### src/rtl/imem_boot_loader.sv
// imem_boot_loader: streams a length-prefixed byte image into instruction memory.
// Optional trailing XOR checksum byte is enabled by defining LOADER_CHECKSUM_EN.
module imem_boot_loader #(
  parameter int DEPTH_WORDS = 32
) (
  input  logic        clk_i,
  input  logic        rst_i,
  input  logic        start_i,
  input  logic [7:0]  byte_i,
  input  logic        byte_valid_i,
  output logic        byte_ready_o,
  output logic        im_we_o,
  output logic [31:0] im_addr_o,
  output logic [31:0] im_data_o,
  output logic        cpu_rst_o,
  output logic        done_o,
  output logic        err_o,
  output logic [15:0] words_o
);

`ifdef LOADER_CHECKSUM_EN
  typedef enum logic [2:0] {
    S_IDLE,
    S_LEN_LO,
    S_LEN_HI,
    S_DATA,
    S_CHECK,
    S_FLUSH,
    S_DONE,
    S_ERROR
  } state_t;
`else
  typedef enum logic [2:0] {
    S_IDLE,
    S_LEN_LO,
    S_LEN_HI,
    S_DATA,
    S_FLUSH,
    S_DONE,
    S_ERROR
  } state_t;
`endif

  state_t      r_state;
  state_t      w_state_nxt;

  logic        r_ready;
  logic        r_we;
  logic [31:0] r_addr;
  logic [31:0] r_data;
  logic        r_cpu_rst;
  logic        r_done;
  logic        r_err;
  logic [15:0] r_words;
  logic [15:0] r_len;
  logic [7:0]  r_len_lo;
  logic [1:0]  r_bcnt;
  logic [31:0] r_asm;
`ifdef LOADER_CHECKSUM_EN
  logic [7:0]  r_csum;
`endif

  logic        w_acc;
  logic        w_start;
  logic        w_wr;
  logic        w_last_word;
  logic [15:0] w_len;
  logic [31:0] w_word;
  logic        w_ready_nxt;

  // Next-state logic plus the byte-lane merge for the word being assembled.
  always_comb begin
    w_state_nxt = r_state;
    w_acc       = r_ready & byte_valid_i;
    w_start     = start_i & ((r_state == S_IDLE) |
                             (r_state == S_DONE) |
                             (r_state == S_ERROR));
    w_len       = {byte_i, r_len_lo};
    w_word      = r_asm;
    w_word[{r_bcnt, 3'b000} +: 8] = byte_i;
    w_wr        = (r_state == S_DATA) & w_acc & (r_bcnt == 2'd3);
    w_last_word = (r_words + 16'd1) == r_len;
    unique case (r_state)
      S_IDLE: begin
        if (w_start) w_state_nxt = S_LEN_LO;
      end
      S_LEN_LO: begin
        if (w_acc) w_state_nxt = S_LEN_HI;
      end
      S_LEN_HI: begin
        if (w_acc) begin
          if (w_len == 16'd0) begin
`ifdef LOADER_CHECKSUM_EN
            w_state_nxt = S_CHECK;
`else
            w_state_nxt = S_FLUSH;
`endif
          end else if (w_len > 16'(DEPTH_WORDS)) begin
            w_state_nxt = S_ERROR;
          end else begin
            w_state_nxt = S_DATA;
          end
        end
      end
      S_DATA: begin
        if (w_wr && w_last_word) begin
`ifdef LOADER_CHECKSUM_EN
          w_state_nxt = S_CHECK;
`else
          w_state_nxt = S_FLUSH;
`endif
        end
      end
`ifdef LOADER_CHECKSUM_EN
      S_CHECK: begin
        if (w_acc) begin
          w_state_nxt = (byte_i == r_csum) ? S_FLUSH : S_ERROR;
        end
      end
`endif
      S_FLUSH: begin
        w_state_nxt = S_DONE;
      end
      S_DONE: begin
        if (w_start) w_state_nxt = S_LEN_LO;
      end
      S_ERROR: begin
        if (w_start) w_state_nxt = S_LEN_LO;
      end
      default: begin
        w_state_nxt = S_IDLE;
      end
    endcase
    w_ready_nxt = (w_state_nxt == S_LEN_LO) |
                  (w_state_nxt == S_LEN_HI) |
`ifdef LOADER_CHECKSUM_EN
                  (w_state_nxt == S_CHECK) |
`endif
                  (w_state_nxt == S_DATA);
  end

  // State register.
  always_ff @(posedge clk_i or negedge rst_i) begin
    if (!rst_i) r_state <= S_IDLE;
    else        r_state <= w_state_nxt;
  end

  // Registered outputs, length capture, word assembly and write issue.
  always_ff @(posedge clk_i or negedge rst_i) begin
    if (!rst_i) begin
      r_ready   <= 1'b0;
      r_we      <= 1'b0;
      r_addr    <= 32'd0;
      r_data    <= 32'd0;
      r_cpu_rst <= 1'b0;
      r_done    <= 1'b0;
      r_err     <= 1'b0;
      r_words   <= 16'd0;
      r_len     <= 16'd0;
      r_len_lo  <= 8'd0;
      r_bcnt    <= 2'd0;
      r_asm     <= 32'd0;
`ifdef LOADER_CHECKSUM_EN
      r_csum    <= 8'd0;
`endif
    end else begin
      r_ready   <= w_ready_nxt;
      r_we      <= w_wr;
      r_cpu_rst <= (w_state_nxt == S_DONE);
      r_done    <= (w_state_nxt == S_DONE);
      r_err     <= (w_state_nxt == S_ERROR);
      if (w_start) begin
        r_words <= 16'd0;
        r_bcnt  <= 2'd0;
        r_asm   <= 32'd0;
`ifdef LOADER_CHECKSUM_EN
        r_csum  <= 8'd0;
`endif
      end
      if ((r_state == S_LEN_LO) && w_acc) begin
        r_len_lo <= byte_i;
      end
      if ((r_state == S_LEN_HI) && w_acc) begin
        r_len <= w_len;
      end
      if ((r_state == S_DATA) && w_acc) begin
        r_asm  <= w_word;
        r_bcnt <= r_bcnt + 2'd1;
`ifdef LOADER_CHECKSUM_EN
        r_csum <= r_csum ^ byte_i;
`endif
      end
      if (w_wr) begin
        r_addr  <= {14'd0, r_words, 2'b00};
        r_data  <= w_word;
        r_words <= r_words + 16'd1;
      end
    end
  end

  assign byte_ready_o = r_ready;
  assign im_we_o      = r_we;
  assign im_addr_o    = r_addr;
  assign im_data_o    = r_data;
  assign cpu_rst_o    = r_cpu_rst;
  assign done_o       = r_done;
  assign err_o        = r_err;
  assign words_o      = r_words;

endmodule

### config.mk
export PLATFORM = asap7
export DESIGN_NAME = imem_boot_loader
export DESIGN_NICKNAME = d
export VERILOG_FILES = /design/src/rtl/imem_boot_loader.sv
export SDC_FILE = /design/constraint.sdc
export NUM_CORES = 1
export LEC_CHECK = 0
export BUFFER_PORTS_ARGS = -buffer_cell BUFx4_ASAP7_75t_R
export CAP_MARGIN = 20
export CORE_ASPECT_RATIO = 1.1
export CORE_MARGIN = 2
export CORE_UTILIZATION = 62
export CORNER = TC
export DETAILED_ROUTE_END_ITERATION = 12
export HOLD_SLACK_MARGIN = 3.0
export PLACE_DENSITY = 0.86
export SLEW_MARGIN = 40
export SYNTH_ARGS = -nofsm -noshare
export SYNTH_HDL_FRONTEND = slang
export SYNTH_SLANG_ARGS = --single-unit
### constraint.sdc
# times in ps, capacitances in fF
create_clock -name clk_i -period 980 [get_ports clk_i]
set_input_delay 196 -clock clk_i [delete_from_list [all_inputs] [get_ports clk_i]]
set_output_delay 196 -clock clk_i [all_outputs]
set_load 1 [all_outputs]
==> metrics.txt, run 1 <==
Final Critical Period=between 400 and 500 ps; # Max-Cap Violations=0; antenna-violating nets left=0; CTS Buf Count=17; PostCTS Resize Cnt=0; core area=~140 µm²; routed wire length=1.83 mm; CTS max path bufs=2; share of cells above drive strength 1=27.5%; worst setup path end=words_o[11]; leak pwr=approximately 80 nW; worst r2r src=r_state[2]; reg-to-reg endpoint=words_o[11]; FMAX=2050 MHz; ys async rst share=100%; Final setup viols=0; hold slack final=57.4 ps; CTS tree=done; Synth Flop Type=DFFASRHQNx1; Final #Nets=809; Clock H-tree levels=4; critical path type=in -> reg; height of the die=16.6 µm; die area=256 µm²; Ys Warns=1; cts hold-fix bufs=0; initial core utilization=63.2%; via count=6057; area of the mapped netlist=just under 90 µm²; die width=15.5 µm; final std cells w/o fill=902; IO Pins=97; Slew @ Worst Pin=between 150 and 200 ps; Worst Path Max Fanout=55; average wire per standard cell=2.02 µm; Synth Instances=609; worst reg-to-reg path cell count=7; vias in the first global route=approximately 5700; Site Rows=46; unrepaired setup endpoints after global routing=no; CP Launch Type=input pin; 1st-iter DRT viols=91; pin count of the biggest net entering global routing=56; most frequent cells in the layout=DFFASRHQNx1 (121), TIEHIx1 (121), INVx1 (106); status=completed; period utilization=approximately half; Inst Count DP=870; worst-skew pair later-pin latency=84 ps; DRC Markers=0; port bufs=80; ant diodes=0; total power=~0.57 mW; unique cell type count in the Yosys netlist=38; Synth Register Bits=121; normalized max-slew margin=40.3%; Root Buffer=BUFx4; GRT Util Overall=8.71%; Filler Cells Inserted=647; worst hold path cell count=1; sequential-to-total area share from yosys stat=51.3%; worst endpoint required time=1039 ps; placed wire-length estimate=1.37 mm; syn_area_per_cell=0.147 µm²; WP data arrival=547 ps; CP endpoint kind=register; Worst Hold Class=reg -> reg; clk sinks=121; first-pass detailed-route iteration total=4; clk slew on worst S/H paths=13 ps; total grt overflow=0; first-pass GRT wire length=2.91 mm; Area Overhead vs Synth=21.0%; crit path from=byte_valid_i; DR vias/cell=around 6.7; Max VDD drop=1890 µV; # Post-CTS Setup Buffers=0; FF-to-FF setup slack=533 ps; Power Density=5300 nW/µm²; max-slew violations=0; Final GP Congestion=0.573; Total Neg Setup Slack=0 ps; Hold Startpoint=im_addr_o[9]; clock skew=5.12 ps; endpoints failing hold=0; Storage cell area=~46 µm²; area of the multi-input gates=34.6 µm²
## layer usage
metal | GRT usage [%] | vias to the layer above | wire length (µm)
M1 | - | 2194 | -
M2 | 17.7 | 3330 | 592
M3 | 18.5 | 448 | 946
M4 | 3.10 | 83 | 214
M5 | 3.06 | 2 | 72
M6 | 0 | 0 | 0
M7 | 0 | - | 0
## sequential cells by signal (all words and copies together) (netlist names), 2 cells and up
signal,count
im_addr_o,16
im_data_o,32
r_state,3
r_len,16
r_asm,24
r_bcnt,2
words_o,16
r_len_lo,8
## worst min path at each step
stage / end
floorplan: im_addr_o[13]
global placement: im_addr_o[15]
detailed placement: im_addr_o[4]
CTS: im_addr_o[4]
global route: im_addr_o[16]
finish: im_addr_o[9]
## synth_stat cells (2+ instances only)
library cell / number / area (µm²)
AND2x2: 26 / 2.27
AND3x1: 14 / 1.22
AND4x1: 5 / 0.510
AND5x1: 3 / 0.350
AO21x1: 36 / 3.15
AO22x1: 20 / 2.62
AO32x1: 13 / 1.52
AOI21x1: 18 / 2.10
AOI22x1: 4 / 0.583
BUFx2: 43 / 3.13
BUFx3: 4 / 0.350
BUFx6f: 4 / 0.583
DFFASRHQNx1: 121 / 45.9
INVx1: 106 / 4.64
NAND2x1: 58 / 5.07
NAND3x1: 2 / 0.321
NOR2x1: 16 / 1.40
NOR3x1: 3 / 0.481
OA21x2: 49 / 5.00
OA31x2: 2 / 0.437
OAI21x1: 7 / 0.816
OR2x2: 4 / 0.350
OR3x1: 13 / 1.14
OR4x1: 7 / 0.714
OR5x1: 2 / 0.233
XNOR2x1: 2 / 0.350
XNOR2x2: 15 / 2.41
XOR2x2: 2 / 0.321
## stage by stage
| step | area, µm² | util, % | setup slack, ps |
|---|---|---|---|
| after CTS | 108 | 76.4 | 505 |
| after floorplan | 95.3 | - | 519 |
| after detailed placement | 103 | 72.9 | 422 |
| after global placement | 102 | 72.3 | 433 |
| after global routing | 108 | 76.4 | 489 |
| final | 108 | 76.4 | 491 |
## logic make-up after synthesis
kind of cell | Yosys count | share of synthesized area [%]
buffers and inverters | 159 | 9.93
and+or+nand+nor | 156 | 16.5
AOI/OAI and AO/OA | 151 | 18.5
other | 2 | 0.0978
adders and majority gates | 1 | 0.147
xor gates and xnor gates | 19 | 3.44
DFF | 121 | 51.3
## report_power, final
| part | internal (mW) | leakage (nW) | switching, mW | total [mW] |
|---|---|---|---|---|
| Clock | 0.0924 | 7.13 | 0.0615 | 0.154 |
| Combinational | 0.106 | 50.8 | 0.0797 | 0.186 |
| Sequential | 0.202 | 21.2 | 0.0319 | 0.234 |
| Total | 0.400 | 79.2 | 0.173 | 0.573 |
## worst max-delay path, cell delays in order
cell	delay, ps
BUFx4	21
INVx1	12
OR5x1	48
OR3x1	37
INVx2	42
BUFx3	79
AND2x2	48
AO22x1	26
## layout make-up
class,count,area share [%]
Sequential cell,121,42.4
Multi-Input combinational cell,327,32.0
Clock inverter,9,0.701
Timing Repair Buffer,86,8.60
Tap cell,92,2.48
Inverter,107,4.34
Tie cell,137,5.54
Clock buffer,23,3.95
Power figures use the tool's default switching activity.
==> run 2: changes to the inputs <==
--- a/config.mk
+++ b/config.mk
@@ -9,11 +9,11 @@
 export CAP_MARGIN = 20
 export CORE_ASPECT_RATIO = 1.1
 export CORE_MARGIN = 2
-export CORE_UTILIZATION = 62
+export CORE_UTILIZATION = 52
 export CORNER = TC
 export DETAILED_ROUTE_END_ITERATION = 12
 export HOLD_SLACK_MARGIN = 3.0
-export PLACE_DENSITY = 0.86
+export PLACE_DENSITY = 0.78
 export SLEW_MARGIN = 40
 export SYNTH_ARGS = -nofsm -noshare
 export SYNTH_HDL_FRONTEND = slang
==> constraint.sdc (replaced) <==
# times in ps, capacitances in fF
create_clock -name clk_i -period 440 [get_ports clk_i]
set_input_delay 88 -clock clk_i [delete_from_list [all_inputs] [get_ports clk_i]]
set_output_delay 88 -clock clk_i [all_outputs]
set_load 1 [all_outputs]
==> run 2 against run 1 <==
Net effect:
- worst hold slack got worse by 32 ps
- clock skew up 2.2 ps
- wire length increased by 0.22%
- die area is 14% higher
- clock power rose by 120%
- first-iteration DRC count grew 60%
- sequential cell count did not move
- cell count increased by 1.4%
- non-clock buffer count grew 5
- sequential power up 120%
- combinational power rose by 130%
- global-route usage fell by 1.0 points
- largest cell class unchanged
==> metrics.txt, run 2 (synthesis results as in run 1) <==
ant diodes=0 (unchanged); worst reg-to-reg path cell count=7 (unchanged); Worst Hold Class=in -> async; Worst Path Max Fanout=8 (-85%); DR vias/cell=6.60 (-1.6%); WP buf/inv=0 (-4); initial core utilization=53.3% (-9.9 points); number of flip-flops under the largest register name=32 (unchanged); first-pass GRT wire length=2.93 mm (+0.58%); hold slack final=24.9 ps (-32.5 ps); Final setup viols=0 (unchanged); PostCTS Resize Cnt=0 (unchanged); Sw Share=31.0% (+0.83 points); Total Neg Setup Slack=0 ps (unchanged); CTS Buf Count=17 (unchanged); share of cells above drive strength 1=28.0% (+0.44 points); die area=293 µm² (+14%); P_sw=0.392 mW (+130%); CP Launch Type=register; Power Density=11700 nW/µm² (+120%); CTS max path bufs=2 (unchanged); WP data arrival=459 ps (-89 ps); CP delay by family, top=simple AND/OR/NAND/NOR gates; vias in the first global route=5566 (-1.6%); worst-skew pair later-pin latency=84 ps (about the same); 1st-iter DRT viols=146 (+60%); crit-path max cell delay=78 ps (about the same); max-slew violations=0 (unchanged); first-pass detailed-route iteration total=4 (unchanged); cts hold-fix bufs=0 (unchanged); worst endpoint required time=503 ps (-535 ps); critical path type=reg -> reg; Final Critical Period=395 ps; IO Pins=97 (unchanged); routed wire length=1.83 mm (+0.22%); height of the die=17.8 µm (+7.0%); Site Rows=50 (+8.7%); endpoints failing hold=0 (unchanged); Final #Nets=814 (+0.62%); CP max stage cell=DFFASRHQNx1; placed wire-length estimate=1.35 mm (-0.91%); core area=168 µm² (+18%); total grt overflow=0 (unchanged); Internal=0.873 mW (+120%); most used cell, CP=OR4x1; most frequent cells in the layout=DFFASRHQNx1 (121), TIEHIx1 (121), INVx1 (106); leak pwr=78.8 nW (-0.43%); port bufs=80 (unchanged); antenna-violating nets left=0 (unchanged); unrepaired setup endpoints after global routing=no; Root Buffer=BUFx4; DRC Markers=0 (unchanged); Comb power frac=33.5% (+1.1 points); CTS tree=done; GRT Util Overall=7.70% (-1.0 points); status=completed; period utilization=89.8%; crit path from=words_o[2]; worst r2r src=words_o[2]; Area Overhead vs Synth=21.3%; # Post-CTS Setup Buffers=0 (unchanged); clock skew=7.36 ps (+2.24 ps); die width=16.5 µm (+6.8%); normalized max-slew margin=52.7% (+12 points); FF-to-FF setup slack=45 ps (-488 ps); average wire per standard cell=2.00 µm (-1.2%); reg-to-reg endpoint=byte_ready_o; pin count of the biggest net entering global routing=76 (+36%); Slew @ Worst Pin=151 ps (-39.6 ps); FMAX=between 2000 and 3000 MHz; Clock H-tree levels=4 (unchanged); clk slew on worst S/H paths=15 ps (+2 ps); Reg power frac=40.3% (-0.5 points); # Max-Cap Violations=0 (unchanged); via count=6043 (-0.23%); Clk pwr share=26.2% (-0.6 points); CP endpoint kind=register; Final GP Congestion=0.563 (-1.7%); clk sinks=121 (unchanged); crit-path cells=OR4x1 -> OR4x1 -> OR2x2 -> AND4x1 -> OR3x1 -> NAND3x2 -> OA211x2; Max VDD drop=3210 µV (+70%)
-- run 2: how the worst max path moves through the flow --
| stage | slack (ps) | endpoint | depth (start not counted) |
|---|---|---|---|
| floorplan | 78 | byte_ready_o | 9 |
| global route | 35 | byte_ready_o | 7 |
| global placement | 49 | words_o[7] | 9 |
| finish | 45 | byte_ready_o | 7 |
| CTS | 47 | byte_ready_o | 7 |
| detailed placement | 43 | words_o[7] | 9 |
-- run 2: layer usage --
metal | GRT usage, % | routed length, µm
M7 | 0 | 0
M6 | 0 | 0
M5 | 1.98 | 58
M4 | 2.55 | 208
M3 | 15.8 | 939
M2 | 17.2 | 623
-- run 2: power groups by stage --
| stage | Combinational (mW) | Sequential [mW] | Clock, mW |
|---|---|---|---|
| finish | 0.424 | 0.510 | 0.332 |
| global route | 0.449 | 0.516 | 0.346 |
| CTS | 0.429 | 0.510 | 0.333 |
| detailed placement | 0.427 | 0.517 | 0 |
| global placement | 0.422 | 0.515 | 0 |
| floorplan | 0.273 | 0.505 | 0 |
-- run 2: area by class of cell --
class,instances,area (µm²)
clock buffers,20,3.69
clock inverters,12,1.53
fillers,831,59.2
inverters,107,4.69
multi-input cells,327,34.6
flip-flops and latches,121,45.9
well taps,100,2.92
tie cells,137,5.99
repair buffers,91,9.19
-- run 2: per-stage QoR --
stage | cells | cell area, µm² | setup WS (ps) | utilization (%) | power, mW
finish | 915 | 108 | 44.7 | 64.7 | 1.27
global route | 915 | 108 | 34.7 | 64.7 | 1.31
CTS | 915 | 108 | 46.6 | 64.7 | 1.27
detailed placement | 883 | 103 | 42.9 | 61.6 | 0.944
global placement | 883 | 103 | 49.4 | 61.6 | 0.937
floorplan | 744 | 95.3 | 78.2 | - | 0.778
==> run 3: changes to the inputs <==
--- a/config.mk
+++ b/config.mk
@@ -14,6 +14,7 @@
 export DETAILED_ROUTE_END_ITERATION = 12
 export HOLD_SLACK_MARGIN = 3.0
 export PLACE_DENSITY = 0.78
+export RECOVER_POWER = 50
 export SLEW_MARGIN = 40
 export SYNTH_ARGS = -nofsm -noshare
 export SYNTH_HDL_FRONTEND = slang
==> run 3 against run 2 <==
Net effect:
- sequential power is essentially flat
- via count is essentially flat
- largest power group unchanged
- sequential cell count is the same
- global-route usage is the same
- highest routed layer unchanged
- total power is essentially flat
- maximum frequency is the same
- largest cell class unchanged
- clock skew is the same
- sequential share of layout area is essentially flat
- clock power is essentially flat
==> metrics.txt, run 3 (synthesis results as in run 1) <==
cts hold-fix bufs=0 (unchanged); critical path type=reg -> reg; initial core utilization=53.3% (unchanged); via count=6044 (+0.017%); Power Density=11700 nW/µm² (about the same); final worst slack=44.7 ps (unchanged); height of the die=17.8 µm (unchanged); DRC Markers=0 (unchanged); M4 usage=2.55% (unchanged); max-slew violations=0 (unchanged); CP endpoint kind=register; normalized max-slew margin=21.1% (-32 points); Final Critical Period=395 ps (unchanged); Slew @ Worst Pin=252 ps (+101 ps); FF-to-FF setup slack=45 ps (about the same); Final #Nets=814 (unchanged); number of flip-flops under the largest register name=32 (unchanged); Root Buffer=BUFx4; FMAX=2530 MHz (unchanged); worst r2r src=words_o[2]; 1st-iter DRT viols=146 (unchanged); worst-skew pair later-pin latency=84 ps (about the same); reg-to-reg endpoint=byte_ready_o; Area Overhead vs Synth=21.2% (about the same); total grt overflow=0 (unchanged); routed wire length=1.83 mm (about the same); vias in the first global route=5566 (unchanged); ant diodes=0 (unchanged); die area=293 µm² (unchanged); antenna-violating nets left=0 (unchanged); GRT Util Overall=7.70% (unchanged); leak pwr=78.7 nW (-0.15%); average wire per standard cell=2.00 µm (about the same); core area=168 µm² (unchanged); Worst Hold Class=in -> reg; Final setup viols=0 (unchanged); most frequent cells in the layout=DFFASRHQNx1 (121), TIEHIx1 (121), INVx1 (106); # Max-Cap Violations=0 (unchanged); clk slew on worst S/H paths=15 ps (about the same); DR vias/cell=6.61 (about the same); GR Layer Usage M3=15.8% (unchanged); Setup WS pre-CTS=42.9 ps (unchanged); clk sinks=121 (unchanged); die width=16.5 µm (unchanged); first-pass detailed-route iteration total=4 (unchanged); port bufs=80 (unchanged); WP data arrival=459 ps (about the same); CTS Buf Count=17 (unchanged); hold worst-path end=r_len[8]; placed wire-length estimate=1.35 mm (unchanged); Max VDD drop=3210 µV (about the same); status=completed; Hold Startpoint=byte_i[0]; worst hold path cell count=2; PostCTS Resize Cnt=0 (unchanged); GRT busiest layer=M2; first-pass GRT wire length=2.93 mm (unchanged); IO Pins=97 (unchanged); period utilization=89.8% (unchanged); Final GP Congestion=0.563 (unchanged); Worst Path Max Fanout=8 (unchanged); worst endpoint required time=503 ps (about the same); Total Neg Setup Slack=0 ps (unchanged); endpoints failing hold=0 (unchanged); final core utilization=64.7% (about the same); # Post-CTS Setup Buffers=0 (unchanged); M2 usage=17.2% (unchanged); CP Launch Type=register; worst reg-to-reg path cell count=7 (unchanged); share of cells above drive strength 1=28.0% (unchanged); CTS tree=done; clock skew=7.36 ps (unchanged); Site Rows=50 (unchanged); CTS max path bufs=2 (unchanged); pin count of the biggest net entering global routing=76 (unchanged); Clock H-tree levels=4 (unchanged); unrepaired setup endpoints after global routing=no
-- run 3: changes by cell type in the layout (fill, tap and decap cells not counted) --
cell | before | now
BUFx2 | 2 | 5
BUFx4 | 81 | 80
BUFx3 | 10 | 8
-- run 3: final cells by class --
cell class	instances	area, µm²
flip-flops and latches	121	45.9
inverters	107	4.69
well taps	100	2.92
fillers	832	59.3
repair buffers	91	9.13
tie cells	137	5.99
clock buffers	20	3.69
clock inverters	12	1.53
multi-input cells	327	34.6
-- run 3: worst max-delay path by stage --
stage                   endpoint  slack, ps          from
floorplan           byte_ready_o         78    words_o[1]
global placement      words_o[7]         49  byte_valid_i
detailed placement    words_o[7]         43  byte_valid_i
CTS                 byte_ready_o         47    words_o[2]
global route        byte_ready_o         35    words_o[2]
finish              byte_ready_o         45    words_o[2]
-- run 3: power by group --
group          total [mW]  internal (mW)  leakage, nW  switching (mW)
combinational       0.424          0.238         50.8           0.185
clock               0.332          0.185         6.74           0.147
sequential          0.510          0.450         21.2          0.0603
-- run 3: critical path: stages, from the launching register on --
cell and delay [ps]:
DFFASRHQNx1 78, OR4x1 69, OR4x1 67, OR2x2 39
AND4x1 19, OR3x1 43, NAND3x2 26, OA211x2 30
-- run 3: metal layers --
metal  part of all wire, %  routed length (µm)
M7                       0                   0
M4                      11                 208
M6                       0                   0
M3                      51                 939
M5                     3.2                  58
M2                      34                 623
-- run 3: through the flow --
stage                     hold slack [ps]  cell area (µm²)  instances  power [mW]
after floorplan                      56.0             95.3        744       0.778
final                                42.0              108        915        1.27
after CTS                            30.0              108        915        1.27
after global routing                 36.6              108        915        1.31
after detailed placement             58.3              103        883       0.944
after global placement               58.1              103        883       0.937
